### src/rtl/fix_pkg.sv
// rtl/fix_pkg.sv - shared constants and state encoding for the FIX field serializer
// Purpose: ASCII constants, default bus widths and the serializer state enum.
// Ports: none (package).
package fix_pkg;

  localparam int TAG_BYTES = 4;
  localparam int VAL_BYTES = 32;

  localparam logic [7:0]  ASCII_EQ  = 8'h3D;
  localparam logic [7:0]  ASCII_SOH = 8'h01;
  localparam logic [7:0]  ASCII_0   = 8'h30;
  // "10": the first character on the wire is the upper byte.
  localparam logic [15:0] CKS_TAG   = "10";

  typedef enum logic [2:0] {
    ST_IDLE,
    ST_TAG,
    ST_EQ,
    ST_VAL,
    ST_SOH,
    ST_CK_TAG,
    ST_CK_VAL,
    ST_CK_SOH
  } ser_state_e;

endpackage

### src/rtl/fix_cks_to_ascii.sv
// rtl/fix_cks_to_ascii.sv - 8-bit checksum to three ASCII decimal digits
// Purpose: combinational binary-to-decimal conversion for the "10=ddd" trailer.
// Ports:
//   cks_i  : 8-bit checksum value
//   hund_o : ASCII hundreds digit
//   tens_o : ASCII tens digit
//   ones_o : ASCII ones digit
module fix_cks_to_ascii (
  input  logic [7:0] cks_i,
  output logic [7:0] hund_o,
  output logic [7:0] tens_o,
  output logic [7:0] ones_o
);
  import fix_pkg::*;

  logic [7:0] hund;
  logic [7:0] tens;
  logic [7:0] ones;

  assign hund = cks_i / 8'd100;
  assign tens = (cks_i / 8'd10) % 8'd10;
  assign ones = cks_i % 8'd10;

  assign hund_o = ASCII_0 + hund;
  assign tens_o = ASCII_0 + tens;
  assign ones_o = ASCII_0 + ones;

endmodule

### src/rtl/fix_field_serializer.sv
// rtl/fix_field_serializer.sv - serializes tag/value pairs to "tag=value<SOH>" bytes
// Purpose: accepts one FIX field per handshake, emits it byte-wide, keeps a running
//          checksum and optionally appends "10=ddd<SOH>" after the last field.
// Ports:
//   clk, rst               : clock, asynchronous active-low reset
//   field_valid_i/ready_o  : field input handshake
//   tag_i, tag_len_i       : tag characters (byte 0 first) and count
//   value_i, value_len_i   : value characters (byte 0 first) and count
//   field_last_i           : field closes the message
//   data_o/valid_o/ready_i : byte output stream
//   sof_o, eom_o           : first byte / final SOH of a message
module fix_field_serializer #(
  parameter int TAG_BYTES    = fix_pkg::TAG_BYTES,
  parameter int VAL_BYTES    = fix_pkg::VAL_BYTES,
  parameter bit GEN_CHECKSUM = 1'b1
) (
  input  logic                   clk,
  input  logic                   rst,
  input  logic                   field_valid_i,
  output logic                   field_ready_o,
  input  logic [TAG_BYTES*8-1:0] tag_i,
  input  logic [2:0]             tag_len_i,
  input  logic [VAL_BYTES*8-1:0] value_i,
  input  logic [5:0]             value_len_i,
  input  logic                   field_last_i,
  output logic [7:0]             data_o,
  output logic                   data_valid_o,
  input  logic                   data_ready_i,
  output logic                   sof_o,
  output logic                   eom_o
);
  import fix_pkg::*;

  // One byte index serves tag, value and trailer positions.
  localparam int IW  = $clog2(VAL_BYTES);
  localparam int TIW = $clog2(TAG_BYTES);

  ser_state_e             state_q, state_d;
  logic [IW-1:0]          idx_q, idx_d;
  logic [TAG_BYTES*8-1:0] tag_q, tag_d;
  logic [VAL_BYTES*8-1:0] val_q, val_d;
  logic [IW-1:0]          tag_end_q, tag_end_d;
  logic [IW-1:0]          val_end_q, val_end_d;
  logic                   last_q, last_d;
  logic [7:0]             cks_q, cks_d;
  logic                   in_msg_q, in_msg_d;

  logic [7:0]    byte_out;
  logic          xfer;
  logic          sof;
  logic          eom;
  logic [IW-1:0] tag_end_sat;
  logic [IW-1:0] val_end_sat;
  logic [7:0]    tag_byte;
  logic [7:0]    val_byte;
  logic [7:0]    dig_hund;
  logic [7:0]    dig_tens;
  logic [7:0]    dig_ones;

  fix_cks_to_ascii u_cks_to_ascii (
    .cks_i  (cks_q),
    .hund_o (dig_hund),
    .tens_o (dig_tens),
    .ones_o (dig_ones)
  );

  assign tag_byte = tag_q[{idx_q[TIW-1:0], 3'b000} +: 8];
  assign val_byte = val_q[{idx_q, 3'b000} +: 8];

  assign field_ready_o = (state_q == ST_IDLE) && rst;
  assign data_valid_o  = (state_q != ST_IDLE);
  assign xfer          = data_valid_o && data_ready_i;
  assign sof           = (state_q == ST_TAG) && (idx_q == '0) && !in_msg_q;
  assign eom           = (state_q == ST_CK_SOH) ||
                         ((state_q == ST_SOH) && last_q && !GEN_CHECKSUM);

  assign data_o = byte_out;
  assign sof_o  = sof;
  assign eom_o  = eom;

  // Lengths are stored as the index of the final byte, saturated to 1..N characters.
  always_comb begin
    tag_end_sat = '0;
    val_end_sat = '0;
    if (tag_len_i == 3'd0) begin
      tag_end_sat = '0;
    end else if (int'(tag_len_i) > TAG_BYTES) begin
      tag_end_sat = IW'(TAG_BYTES - 1);
    end else begin
      tag_end_sat = IW'(tag_len_i - 3'd1);
    end
    if (value_len_i == 6'd0) begin
      val_end_sat = '0;
    end else if (int'(value_len_i) > VAL_BYTES) begin
      val_end_sat = IW'(VAL_BYTES - 1);
    end else begin
      val_end_sat = IW'(value_len_i - 6'd1);
    end
  end

  always_comb begin
    state_d   = state_q;
    idx_d     = idx_q;
    tag_d     = tag_q;
    val_d     = val_q;
    tag_end_d = tag_end_q;
    val_end_d = val_end_q;
    last_d    = last_q;
    cks_d     = cks_q;
    in_msg_d  = in_msg_q;
    byte_out  = 8'h00;

    case (state_q)
      ST_IDLE: begin
        if (field_valid_i && field_ready_o) begin
          tag_d     = tag_i;
          val_d     = value_i;
          tag_end_d = tag_end_sat;
          val_end_d = val_end_sat;
          last_d    = field_last_i;
          idx_d     = '0;
          state_d   = ST_TAG;
        end
      end
      ST_TAG: begin
        byte_out = tag_byte;
        if (xfer) begin
          if (idx_q == tag_end_q) begin
            idx_d   = '0;
            state_d = ST_EQ;
          end else begin
            idx_d = idx_q + 1'b1;
          end
        end
      end
      ST_EQ: begin
        byte_out = ASCII_EQ;
        if (xfer) state_d = ST_VAL;
      end
      ST_VAL: begin
        byte_out = val_byte;
        if (xfer) begin
          if (idx_q == val_end_q) begin
            idx_d   = '0;
            state_d = ST_SOH;
          end else begin
            idx_d = idx_q + 1'b1;
          end
        end
      end
      ST_SOH: begin
        byte_out = ASCII_SOH;
        if (xfer) begin
          idx_d   = '0;
          state_d = (last_q && GEN_CHECKSUM) ? ST_CK_TAG : ST_IDLE;
        end
      end
      ST_CK_TAG: begin
        case (idx_q)
          IW'(0):  byte_out = CKS_TAG[15:8];
          IW'(1):  byte_out = CKS_TAG[7:0];
          default: byte_out = ASCII_EQ;
        endcase
        if (xfer) begin
          if (idx_q == IW'(2)) begin
            idx_d   = '0;
            state_d = ST_CK_VAL;
          end else begin
            idx_d = idx_q + 1'b1;
          end
        end
      end
      ST_CK_VAL: begin
        case (idx_q)
          IW'(0):  byte_out = dig_hund;
          IW'(1):  byte_out = dig_tens;
          default: byte_out = dig_ones;
        endcase
        if (xfer) begin
          if (idx_q == IW'(2)) begin
            idx_d   = '0;
            state_d = ST_CK_SOH;
          end else begin
            idx_d = idx_q + 1'b1;
          end
        end
      end
      ST_CK_SOH: begin
        byte_out = ASCII_SOH;
        if (xfer) state_d = ST_IDLE;
      end
      default: state_d = ST_IDLE;
    endcase

    // Only field bytes feed the checksum; trailer states leave it frozen for the digits.
    if (xfer && (state_q inside {ST_TAG, ST_EQ, ST_VAL, ST_SOH})) begin
      cks_d = cks_q + byte_out;
    end
    if (xfer && sof) in_msg_d = 1'b1;
    if (xfer && eom) begin
      in_msg_d = 1'b0;
      cks_d    = 8'h00;
    end
  end

  always_ff @(posedge clk or negedge rst) begin
    if (!rst) begin
      state_q   <= ST_IDLE;
      idx_q     <= '0;
      tag_q     <= '0;
      val_q     <= '0;
      tag_end_q <= '0;
      val_end_q <= '0;
      last_q    <= 1'b0;
      cks_q     <= 8'h00;
      in_msg_q  <= 1'b0;
    end else begin
      state_q   <= state_d;
      idx_q     <= idx_d;
      tag_q     <= tag_d;
      val_q     <= val_d;
      tag_end_q <= tag_end_d;
      val_end_q <= val_end_d;
      last_q    <= last_d;
      cks_q     <= cks_d;
      in_msg_q  <= in_msg_d;
    end
  end

endmodule

### config.mk
export PLATFORM = asap7
export DESIGN_NAME = fix_field_serializer
export DESIGN_NICKNAME = d
export VERILOG_FILES = /design/src/rtl/fix_pkg.sv /design/src/rtl/fix_cks_to_ascii.sv /design/src/rtl/fix_field_serializer.sv
export SDC_FILE = /design/constraint.sdc
export NUM_CORES = 1
export LEC_CHECK = 0
export BUFFER_PORTS_ARGS = -buffer_cell BUFx4_ASAP7_75t_R
export CORE_MARGIN = 1
export CORE_UTILIZATION = 40
export CORNER = TC
export DETAILED_ROUTE_END_ITERATION = 6
export GPL_ROUTABILITY_DRIVEN = 0
export PLACE_DENSITY = 0.71
export SLEW_MARGIN = 20
export SYNTH_ARGS = -nofsm -noshare
export SYNTH_HDL_FRONTEND = slang
export SYNTH_SLANG_ARGS = --single-unit
### constraint.sdc
# times in ps, capacitances in fF
create_clock -name clk -period 730 [get_ports clk]
set_input_delay 36.5 -clock clk [delete_from_list [all_inputs] [get_ports clk]]
set_output_delay 36.5 -clock clk [all_outputs]
set_load 0.5 [all_outputs]
==> metrics.md, run 1 <==
| Metric | Value |
|---|---|
| Multi-input logic area | 122 sq um |
| Final setup viols | 0 |
| Post-route clock skew | 12.0 ps |
| Port Buffer Count | ~310 |
| Core area | 647 sq um |
| WHS | -0.403 ps |
| Commonest non-fill, non-tap cell in the layout | BUFx2 |
| DIE AREA | 758 sq um |
| Die width | ~28 um |
| Final ANT Viol Nets | 0 |
| CP max FO | 62 |
| Main flop type after synthesis | DFFASRHQNx1 |
| Total gr overflow | 0 |
| CTS Root Cell | BUFx8 |
| Clk sinks | roughly 310 |
| Storage cell area | around 120 sq um |
| Detailed-route via count | 23200 |
| Violated checks | negative hold slack |
| Worst Hold Class | in2reg |
| Total CTS buffers | 19 |
| Max-Cap Viols | 0 |
| Period utilization | 88.8% |
| Synth top area cells | DFFASRHQNx1 46%, AO21x1 13%, NOR2x1 7.0% |
| Sequential area share after synthesis | between 40 and 50% |
| Final wirelength | 7800 um |
| VDD IR-drop max | 0.00294 V |
| Pwr/cell area | 9010 nW/um^2 |
| Vias in the first global route | ~21000 |
| Post-Syn Area | 261 sq um |
| Starting Density | 40.3% |
| Sw Share | 38.7% |
| Vias per inst | 7.18 |
| Clk buf depth | 3 |
| Reg clk slew, reported paths | 24 ps |
| Synth cell types | 45 |
| DR iter-0 viols | between 700 and 800 |
| Clock power share | roughly 12% |
| Row Count | 94 |
| Async set-or-reset flop fraction in the synthesized netlist | 100% |
| Synthesis Warnings | 1 |
| Top cell type's share of synthesized area | 45.5% |
| Post-CTS setup buffers | 0 |
| Number of I/O pins | about 310 |
| Area Growth Syn to Fin | 35.9% |
| Worst-Skew Late Latency | 95 ps |
| Worst slew pin tran | between 200 and 250 ps |
| Final HPWL DP | 5340 um |
| Synthesized flop and latch total | 313 |
| Fill cell count | 3054 |
| Leakage power | 255 nW |
| Status | finished, violations left |
| Startpoint types | flop |
| Chip Height | 27.5 um |
| Total GRT Usage | 11.9% |
| Crit path kind | reg2reg |
| DR WL/cell | 2.42 um |
| Unrepaired setup endpoints after global routing | no |
| Dominant cell type by area after synthesis | DFFASRHQNx1 |
| Worst path required time | around 800 ps |
| Worst path arrival time | 716 ps |
| First-pass GRT wire length | 11600 um |
| TritonRoute pass-1 iters | 4 |
| Largest net degree at the start of global routing | between 150 and 200 |
| Final hold viol count | 1 |
| Mean post-synth cell area | 0.138 sq um |
| Setup TNS | 0 ps |
| R2r worst-path depth | 17 |
| Fin nets | between 3000 and 4000 |
| Pre-CTS setup slack | between 100 and 150 ps |
| Worst Setup Slack, final | a little over 80 ps |
| Worst Hold Depth | 4 |
| Max Clk Rate | ~1500 MHz |
| Pint | 0.00196 W |
| DR DRC count | 0 |
| Psw | 0.00124 W |
| Seq pwr share | 32.6% |
| Rel. slew slack | 36.5% |
| CP Capture Type | flop |
| Min Clock Period, post-route | 648 ps |
| Pins over their slew limit | 0 |
| Most frequent cells in the layout | 569 x BUFx2, 381 x AO21x1, 313 x DFFASRHQNx1, 313 x TIEHIx1, 312 x BUFx4 |
| Diodes inserted | 0 |
| Comb pwr share | 55.1% |
| CTS H-tree depth | 1 |
| Share of layout cells above drive strength 1 | 40.2% |
| CTS tree | done |
| Cells after Synth | about 1900 |
==> metal layers <==
metal / wire length [um] / GRT usage (%) / vias up
M7: 0 / 0 / -
M6: 0 / 0 / 0
M5: 266 / 2.45 / 0
M4: 994 / 2.84 / 237
M3: 3750 / 23.6 / 1931
M2: 2790 / 29.3 / 12700
M1: - / - / 8335
==> timing repair <==
| action | in CTS | in global routing |
|---|---|---|
| gates resized for setup | 0 | 0 |
| hold buffers | 531 | 37 |
| endpoints found under the setup margin | 0 | 0 |
| endpoints found under the hold margin | 343 | 36 |
==> synth_stat cells, types with 4 or more instances <==
| master | instances |
|---|---|
| XNOR2x2 | 10 |
| OA31x2 | 4 |
| OA22x2 | 7 |
| INVx1 | 144 |
| AND2x2 | 36 |
| DFFASRHQNx1 | 313 |
| OR2x2 | 14 |
| OAI21x1 | 18 |
| AOI221x1 | 4 |
| OA21x2 | 35 |
| AND3x1 | 159 |
| NOR2x1 | 209 |
| XOR2x2 | 11 |
| AO32x1 | 7 |
| OR4x1 | 10 |
| AOI22x1 | 4 |
| AND4x1 | 8 |
| BUFx2 | 133 |
| BUFx6f | 5 |
| AO221x1 | 11 |
| AO21x1 | 381 |
| AOI211x1 | 13 |
| NAND2x1 | 114 |
| AOI21x1 | 7 |
| OR3x1 | 61 |
| OA211x2 | 118 |
| BUFx3 | 21 |
==> critical path, cell delays in order (launching register included) <==
cell,delay [ps]
DFFASRHQNx1,75
BUFx6f,41
NAND2x1,84
OAI21x1,20
AO221x1,34
AND3x1,17
OA211x2,33
OR4x1,35
AO21x1,35
AND2x2,29
FAx1,29
INVx1,21
OA22x2,31
AO22x1,28
NAND2x1,15
XNOR2x2,38
OAI21x1,12
AO21x1,22
==> state kept, by name (all words and copies together) (netlist names) <==
signal and cells:
tag_q 32, val_end_q 5, tag_end_q 2, last_q 1, cks_q 8, idx_q 5
state_q 3, val_q 256, in_msg_q 1
==> area by class of cell <==
class	count	area share, %
well taps	236	1.94
inverters	148	1.85
multi-input cells	1264	34.5
tie cells	313	3.86
clock buffers	25	1.89
clock inverters	9	0.272
flip-flops and latches	313	33.5
repair buffers	916	22.2
==> cells by family (layout without fill, tap and decap cells) <==
| family | Yosys count | count (layout) | share of synthesized area (%) |
|---|---|---|---|
| xor gates and xnor gates | 21 | 21 | 1.29 |
| AOI/OAI and AO/OA | 625 | 625 | 24.7 |
| other | 1 | 313 | 0.0168 |
| buffers and inverters | 312 | 1098 | 7.55 |
| and+or+nand+nor | 615 | 615 | 20.8 |
| adders and majority gates | 3 | 3 | 0.179 |
| DFF | 313 | 313 | 45.5 |
==> power groups by stage <==
stage	logic (W)	registers (W)	clock network, W
after floorplan	0.00147	0.00101	0
after global placement	0.00164	0.00105	0
after detailed placement	0.00166	0.00105	0
after CTS	0.00173	0.00104	0.000394
after global routing	0.00183	0.00105	0.000408
final	0.00176	0.00104	0.000393
==> worst paths after layout <==
check,startpoint,endpoint,slack (ps)
max,idx_q[0]$_DFFE_PN0P_,cks_q[6]$_DFFE_PN0P_,82
min,value_i[138],val_q[138]$_DFFE_PN0P_,-0.4
max reg2reg,idx_q[0]$_DFFE_PN0P_,cks_q[6]$_DFFE_PN0P_,82
min reg2reg,val_end_q[3]$_DFFE_PN0P_,val_end_q[3]$_DFFE_PN0P_,61
max in group asynchronous,rst,val_q[48]$_DFFE_PN0P_,598
min in group asynchronous,rst,val_q[149]$_DFFE_PN0P_,2
==> through the flow <==
| step | util [%] | area [sq um] | std cells | total power, W |
|---|---|---|---|---|
| 6_report | 54.8 | 354 | 3224 | 0.00319 |
| 5_1_grt | 54.8 | 354 | 3224 | 0.00329 |
| 4_1_cts | 54.1 | 350 | 3183 | 0.00316 |
| 3_5_place_dp | 46.9 | 304 | 2618 | 0.00271 |
| 3_3_place_gp | 46.9 | 304 | 2618 | 0.00269 |
| 2_1_floorplan | - | 274 | 2202 | 0.00247 |
Power figures use the tool's default switching activity.
==> inputs of run 2 (changes only) <==
--- a/config.mk
+++ b/config.mk
@@ -5,7 +5,9 @@
 export SDC_FILE = /design/constraint.sdc
 export NUM_CORES = 1
 export LEC_CHECK = 0
+export ABC_AREA = 1
 export BUFFER_PORTS_ARGS = -buffer_cell BUFx4_ASAP7_75t_R
+export CORE_ASPECT_RATIO = 1.2
 export CORE_MARGIN = 1
 export CORE_UTILIZATION = 40
 export CORNER = TC
==> run 2 against run 1 <==
Net effect: the flow now finishes without violations; first-iteration DRC count shrank 5.3%; via count shrank 9.5%; utilization grew 2.0 points; sequential power grew 9%; global-route usage shrank 0.15 points; synthesized cell count shrank 12%; register-to-register slack gained 3 ps; final cell count shrank 5.5%; flip-flop and latch count is the same; non-clock buffer count grew 37; largest cell class is now flip-flops and latches.
==> metrics.md, run 2 <==
| Metric | Value |
|---|---|
| Unrepaired setup endpoints after global routing | no |
| Mean post-synth cell area | 0.147 sq um |
| CTS tree | done |
| Synth top cells by count | 338 x NOR2x1, 322 x AO21x1, 313 x DFFASRHQNx1 |
| Sw Share | 41.2% |
| DR WL/cell | between 2 and 2.5 um |
| Period utilization | 88.4% |
| Pint | about 0.0019 W |
| Async set-or-reset flop fraction in the synthesized netlist | 100% |
| R2r worst-path depth | 19 |
| Post-Syn Area | 245 sq um |
| Worst slew pin tran | 272 ps |
| CTS H-tree depth | 1 |
| Worst-path cell chain | INVx3, OAI21x1, OAI21x1, XOR2x2, AOI21x1, OAI21x1, NAND2x2, AOI211x1, OAI21x1, AOI21x1, XOR2x2, AO21x1, AOI21x1, INVx1, FAx1, INVx1, AOI21x1, XNOR2x1, AO21x2 |
| Total GRT Usage | 11.7% |
| Largest net degree at the start of global routing | approximately 130 |
| Diodes inserted | 0 |
| VDD IR-drop max | 0.00414 V |
| DIE AREA | roughly 710 sq um |
| Pwr/cell area | 9600 nW/um^2 |
| Worst r2r src | cks_q[6]$_DFFE_PN0P_ |
| Post-cts sizing count | 0 |
| Core Util, Final | ~57% |
| Pins over their slew limit | 0 |
| Worst Hold End | val_q[78]$_DFFE_PN0P_ |
| Sequential area share after synthesis | 48.5% |
| Synthesized flop and latch total | ~310 |
| Dominant cell type by area after synthesis | DFFASRHQNx1 |
| Compound-cell area share of the yosys netlist | 27.5% |
| Final HPWL DP | 4830 um |
| Worst Hold Depth | 4 |
| Synth cell types | 42 |
| Worst Hold Class | in2reg |
| Worst R2R Setup Slack | ~85 ps |
| Final Power | 0.00332 W |
| Biggest register | val_q |
| Worst R2R End | cks_q[4]$_DFFE_PN0P_ |
| Status | finished, final reports clean |
| Max Clk Rate | around 1600 MHz |
| Chip Height | slightly below 30 um |
| Row Count | 100 |
| CP Capture Type | flop |
| Top Registers | val_q: 256 flops, tag_q: 32 flops, cks_q: 8 flops |
| DR DRC count | 0 |
| Fill cell count | 2766 |
| DR iter-0 viols | 721 |
| Comb pwr share | 53.9% |
| Worst-Skew Late Latency | 93 ps |
| Min Clock Period, post-route | 645 ps |
| Worst Setup Slack, final | 85.0 ps |
| Vias in the first global route | 19200 |
| Area Growth Syn to Fin | 41.2% |
| Clk buf depth | 3 |
| Starting Density | 40.2% |
| CP max FO | 7 |
| Crit path buf inv count | 3 |
| Clk sinks | between 300 and 400 |
| Count leader, synth | NOR2x1 |
| Crit path kind | reg2reg |
| Post-route clock skew | 10.3 ps |
| Worst path required time | 798 ps |
| Largest stage delay, worst path | approximately 87 ps |
| Final wirelength | 7310 um |
| Final setup viols | 0 |
| Seq pwr share | between 30 and 40% |
| Simple-gate share of the synthesized area | 16.6% |
| Synth top area cells | DFFASRHQNx1 48%, NOR2x1 12%, AO21x1 12% |
| Pre-CTS setup slack | 101 ps |
| Fin nets | 3140 |
| Rel. slew slack | 14.9% |
| Worst path arrival time | ~710 ps |
| Final hold viol count | 0 |
| Most frequent cells in the layout | 606 x BUFx2, 338 x NOR2x1, 322 x AO21x1 |
| Share of layout cells above drive strength 1 | 38.7% |
| Number of I/O pins | 314 |
| Crit path max-delay cell type | DFFASRHQNx1 |
| Leakage power | 238 nW |
| First-pass GRT wire length | 10700 um |
| Commonest non-fill, non-tap cell in the layout | BUFx2 |
| Reg clk slew, reported paths | 21 ps |
| Synthesis Warnings | 1 |
| Setup TNS | 0 ps |
| Cells after Synth | 1665 |
| CTS Root Cell | BUFx8 |
| Startpoint types | flop |
| Die width | 24.6 um |
| Final Instance Area | 345 sq um |
| Clock power share | 12.0% |
| Min-delay src | value_i[78] |
| Adder-cell area share of the yosys netlist | 0.0834% |
| Detailed-route via count | roughly 21000 |
| Total gr overflow | 0 |
| Vias per inst | 6.88 |
| TritonRoute pass-1 iters | 4 |
| Max reg flops | 256 |
| Core area | 608 sq um |
| Largest family of logic cells by synthesized area | compound AO/OA/AOI/OAI gates |
| Xor/xnor share of the synthesized area | 1.05% |
| Hold buffer count at CTS | 488 |
| Critical path's top delay family | compound AO/OA/AOI/OAI gates |
| Max-Cap Viols | 0 |
| Main flop type after synthesis | DFFASRHQNx1 |
| Psw | 0.00137 W |
| Dpl cell area | 291 sq um |
| Final ANT Viol Nets | 0 |
| Port Buffer Count | 313 |
| Top cell type's share of synthesized area | 48.5% |
| Total CTS buffers | 19 |
| Post-CTS setup buffers | 0 |
run 2: changes by cell type after synthesis, moves of 15 or more:
| cell | before | now |
|---|---|---|
| OA211x2 | 118 | 13 |
| NOR2x1 | 209 | 338 |
| BUFx3 | 21 | 3 |
| OR3x1 | 61 | 23 |
| AND3x1 | 159 | 21 |
| AOI21x1 | 7 | 33 |
| AO221x1 | 11 | 46 |
| OAI21x1 | 18 | 33 |
| NAND2x1 | 114 | 28 |
| BUFx2 | 133 | 110 |
| OAI22x1 | 3 | 84 |
| AO21x1 | 381 | 322 |
run 2: final cells by class:
type                    instances  area, sq um  share of cell area (%)
flip-flops and latches        313          119                    34.4
inverters                     158         7.13                    2.06
clock buffers                  26         6.93                    2.01
multi-input cells            1079          111                    32.0
repair buffers                953         81.7                    23.7
tie cells                     313         13.7                    3.96
clock inverters                 6        0.962                   0.279
well taps                     200         5.83                    1.69
run 2: logic make-up (layout without fill, tap and decap cells):
| kind of cell | count (synthesis) | count (layout) |
|---|---|---|
| AOI/OAI and AO/OA | 611 | 611 |
| xor gates and xnor gates | 16 | 16 |
| adders and majority gates | 1 | 1 |
| buffers and inverters | 272 | 1143 |
| DFF | 313 | 313 |
| other | 1 | 313 |
| and+or+nand+nor | 451 | 451 |
run 2: per-stage QoR:
step,instances,hold WS (ps)
5_1_grt,3048,-0.335
4_1_cts,2924,-27.2
3_3_place_gp,2404,49.9
3_5_place_dp,2404,50.0
6_report,3048,5.90
2_1_floorplan,1977,15.3
run 2: worst max-delay path by stage:
stage | start | endpoint | slack, ps | cells after the start
floorplan | idx_q[0]$_DFFE_PN0P_ | cks_q[4]$_DFFE_PN0P_ | 123 | 18
global placement | cks_q[4]$_DFFE_PN0P_ | cks_q[4]$_DFFE_PN0P_ | 113 | 19
detailed placement | cks_q[4]$_DFFE_PN0P_ | cks_q[4]$_DFFE_PN0P_ | 101 | 19
CTS | cks_q[6]$_DFFE_PN0P_ | data_o[1] | 90 | 15
global route | cks_q[6]$_DFFE_PN0P_ | cks_q[4]$_DFFE_PN0P_ | 61 | 19
finish | cks_q[6]$_DFFE_PN0P_ | cks_q[4]$_DFFE_PN0P_ | 85 | 19
run 2: routing by layer:
metal  global-route usage, %  wire, um  vias to the layer above
M3                      24.8      3740                     1563
M2                      26.8      2480                    11500
M5                      2.86       282                        0
M6                         0         0                        0
M7                         0         0                        -
M4                      2.75       804                      240
M1                         -         -                     7685
run 2: power groups by stage:
| stage | Sequential (W) | Clock (W) | Combinational [W] |
|---|---|---|---|
| after global placement | 0.00114 | 0 | 0.00168 |
| after CTS | 0.00113 | 0.000398 | 0.00176 |
| final | 0.00113 | 0.000397 | 0.00179 |
| after detailed placement | 0.00114 | 0 | 0.00170 |
| after global routing | 0.00115 | 0.000413 | 0.00187 |
| after floorplan | 0.00109 | 0 | 0.00144 |
run 2: worst min-delay path: cells and delay by family:
family                 cells  cell delay (ps)
buffers and inverters      3               57
AO/OA/AOI/OAI              1               21
==> inputs of run 3 (changes only) <==
--- a/config.mk
+++ b/config.mk
@@ -11,10 +11,13 @@
 export CORE_MARGIN = 1
 export CORE_UTILIZATION = 40
 export CORNER = TC
+export CTS_CLUSTER_DIAMETER = 5
 export DETAILED_ROUTE_END_ITERATION = 6
 export GPL_ROUTABILITY_DRIVEN = 0
 export PLACE_DENSITY = 0.71
 export SLEW_MARGIN = 20
 export SYNTH_ARGS = -nofsm -noshare
 export SYNTH_HDL_FRONTEND = slang
+export SYNTH_HIERARCHICAL = 1
+export SYNTH_MINIMUM_KEEP_SIZE = 0
 export SYNTH_SLANG_ARGS = --single-unit
==> run 3 against run 2 <==
Net effect: critical path depth stayed put; setup slack got worse by 56 ps; area after synthesis grew 11%; synthesized cell count is 21% higher; sequential power decreased by 12%; clock skew rose by 3.1 ps; global-route usage grew 0.44 points; via count rose by 15%; fmax fell by 7.9%; flip-flop and latch count stayed put; non-clock buffer count up 82; routed wire length increased by 13%; critical path type is now reg2out; largest cell class is now multi-input combinational cells; largest power group unchanged.
==> metrics.md, run 3 <==
| Metric | Value |
|---|---|
| Status | finished, final reports clean |
| Post-Syn Area | 271 sq um |
| Largest stage delay, worst path | 54 ps |
| CTS tree | done |
| Synthesized flop and latch total | 313 |
| Synth cell types | 47 |
| Top cell type's share of synthesized area | 43.8% |
| DR DRC count | 0 |
| Area Growth Syn to Fin | 42.5% |
| Worst Hold End | val_q[209]$_DFFE_PN0P_ |
| TritonRoute pass-1 iters | 4 |
| Final wirelength | 8270 um |
| Synth top area cells | DFFASRHQNx1 44%, AO21x1 11%, AND3x1 7.0% |
| DR WL/cell | around 2.4 um |
| CP Depth | 19 |
| Rel. slew slack | between 10% and 20% |
| Synth top cells by count | 327 x AO21x1, 313 x DFFASRHQNx1, 266 x INVx1 |
| Final ANT Viol Nets | 0 |
| Pint | 0.00212 W |
| CTS Root Cell | BUFx8 |
| Row Count | 105 |
| Main flop type after synthesis | DFFASRHQNx1 |
| Worst-Skew Late Latency | 102 ps |
| Chip Height | about 31 um |
| Worst Hold Depth | 4 |
| Number of I/O pins | 314 |
| Psw | around 0.0015 W |
| CP Capture Type | output port |
| Sequential area share after synthesis | 43.8% |
| Fin nets | 3563 |
| Crit-path most repeated cell | AOI21x1 |
| Starting Density | 40.3% |
| Worst slew pin tran | 261 ps |
| Final hold viol count | 0 |
| Diodes inserted | 0 |
| Die width | 25.8 um |
| Pins over their slew limit | 0 |
| DR iter-0 viols | 639 |
| Final setup viols | 0 |
| Worst R2R Setup Slack | approximately 47 ps |
| Leakage power | 288 nW |
| Count leader, synth | AO21x1 |
| Dominant cell type by area after synthesis | DFFASRHQNx1 |
| Final HPWL DP | 5230 um |
| Comb pwr share | 51.4% |
| Worst path required time | 694 ps |
| Detailed-route via count | 24200 |
| Biggest register | val_q |
| Crit path kind | reg2out |
| Total gr overflow | 0 |
| Worst r2r src | cks_q[5]$_DFFE_PN0P_ |
| Worst path arrival time | 664 ps |
| Post-route clock skew | roughly 13 ps |
| Sw Share | approximately 41% |
| R2r worst-path depth | 24 |
| First-pass GRT wire length | 12200 um |
| Min-delay src | value_i[209] |
| Clk sinks | 313 |
| Crit path buf inv count | 5 |
| CTS H-tree depth | 2 |
| Clk buf depth | 3 |
| Critical path's top delay family | compound AO/OA/AOI/OAI gates |
| Commonest non-fill, non-tap cell in the layout | BUFx2 |
| Period utilization | 96.0% |
| Dpl cell area | roughly 310 sq um |
| Core area | around 670 sq um |
| Worst-path cell chain | INVx1, NOR2x2, AOI211x1, BUFx6f, NOR2x2, AO21x2, AOI21x1, OAI21x1, NAND2x1, AOI21x1, BUFx3, AO21x1, XNOR2x2, AND3x1, AOI211x1, OAI21x1, AOI21x1, INVx1, BUFx4 |
| DIE AREA | 786 sq um |
| Reg clk slew, reported paths | 12 ps |
| Vias per inst | 6.90 |
| Max reg flops | 256 |
| Pwr/cell area | 9250 nW/um^2 |
| Largest net degree at the start of global routing | ~190 |
| CP max FO | 8 |
| Total GRT Usage | 12.1% |
| Share of layout cells above drive strength 1 | 36.4% |
| VDD IR-drop max | about 0.0033 V |
| Final Instance Area | 386 sq um |
| Crit path max-delay cell type | DFFASRHQNx1 |
| Startpoint types | flop |
| Most frequent cells in the layout | 692 x BUFx2, 327 x AO21x1, 319 x TIEHIx1 |
| Mean post-synth cell area | about 0.13 sq um |
| Max Clk Rate | 1430 MHz |
| Port Buffer Count | 313 |
| Vias in the first global route | 22400 |
| Total CTS buffers | 43 |
| Seq pwr share | 27.8% |
| Min Clock Period, post-route | 701 ps |
| Worst R2R End | cks_q[6]$_DFFE_PN0P_ |
| Top Registers | val_q: 256 flops, tag_q: 32 flops, cks_q: 8 flops |
| Clock power share | a little over a fifth |
| Async set-or-reset flop fraction in the synthesized netlist | between 90% and 100% |
| Synthesis Warnings | 33 |
| Max-Cap Viols | 0 |
| Worst Hold Class | in2reg |
| Final Power | 0.00357 W |
| Cells after Synth | 2013 |
run 3: changes by cell type in the layout (fill, tap and decap cells not counted), moves of 52 or more:
cell,change
AND3x1,+198
AOI21x1,+52
BUFx2,+86
INVx1,+114
NAND2x1,+84
NOR2x1,-152
OAI21x1,+84
run 3: power by group through the flow:
stage	registers [W]	logic (W)	clock network [W]
after floorplan	0.000971	0.00142	0
after global placement	0.000993	0.00162	0
after detailed placement	0.000996	0.00165	0
after CTS	0.000988	0.00179	0.000747
after global routing	0.00100	0.00191	0.000769
final	0.000992	0.00183	0.000746
run 3: layer usage:
| metal | GRT usage, % | vias up | routed length, um |
|---|---|---|---|
| M1 | - | 8848 | - |
| M2 | 26.6 | 13300 | 2790 |
| M3 | 26.6 | 1747 | 4380 |
| M4 | 2.44 | 281 | 777 |
| M5 | 3.35 | 4 | 312 |
| M6 | 0 | 4 | 0 |
| M7 | 0 | - | 6 |
run 3: worst max-delay path by stage:
stage,start,endpoint,slack (ps)
after floorplan,cks_q[4]$_DFFE_PN0P_,cks_q[6]$_DFFE_PN0P_,58
after global placement,cks_q[5]$_DFFE_PN0P_,cks_q[6]$_DFFE_PN0P_,65
after detailed placement,cks_q[6]$_DFFE_PN0P_,cks_q[6]$_DFFE_PN0P_,36
after CTS,cks_q[6]$_DFFE_PN0P_,data_o[3],12
after global routing,cks_q[5]$_DFFE_PN0P_,data_o[3],-0.8
final,cks_q[5]$_DFFE_PN0P_,data_o[3],29
run 3: repair_timing:
action	in CTS	in global routing
gates resized for setup	0	1
hold buffers	562	130
setup buffers	0	1
endpoints found under the hold margin	321	69
setup endpoints to repair	0	2
run 3: cells by family (layout without fill, tap and decap cells):
logic type	Yosys count	in the layout	share of synthesized area, %
buffers and inverters	434	1391	9.37
other	3	327	0.0484
adder cells (fa/ha/maj)	1	1	0.0753
flip-flops	313	313	43.8
AO/OA/AOI/OAI	670	670	26.5
AND/OR/NAND/NOR	575	575	19.3
XOR/XNOR	17	17	1.02
run 3: area by class of cell:
class / count / area, sq um
Sequential cell: 313 / 119
Inverter: 277 / 12.5
Tap cell: 210 / 6.12
Clock inverter: 26 / 5.09
Tie cell: 327 / 14.3
Clock buffer: 53 / 15.0
Fill cell: 3045 / 286
Multi-Input combinational cell: 1263 / 127
Timing Repair Buffer: 1035 / 87.6
run 3: per-stage QoR:
step                      utilization [%]  setup WS [ps]  cells  setup TNS [ps]  hold slack, ps
final                                57.5           29.5   3504               0            4.66
after global routing                 57.5         -0.762   3504          -0.762          0.0576
after CTS                            55.7           11.5   3368               0           -20.1
after detailed placement             46.6           36.3   2727               0            37.7
after global placement               46.6           64.7   2727               0            38.0
after floorplan                         -           58.5   2337               0            15.3
run 3: worst register-to-register path: stages (launching register included):
cell         delay, ps
DFFASRHQNx1         54
INVx1               51
NOR3x1              65
AOI221x1            30
NOR2x1              26
INVx1               19
AOI21x1             16
OAI21x1             24
NAND2x1             23
AND2x2              26
OA21x2              26
INVx1               18
OAI21x1             24
XOR2x1              31
AOI211x1            18
INVx1               11
AO21x1              25
AOI21x1             23
INVx1               22
FAx1                36
AOI21x1             25
OAI21x1             22
OAI21x1             16
AND2x2              24
OAI21x1             12
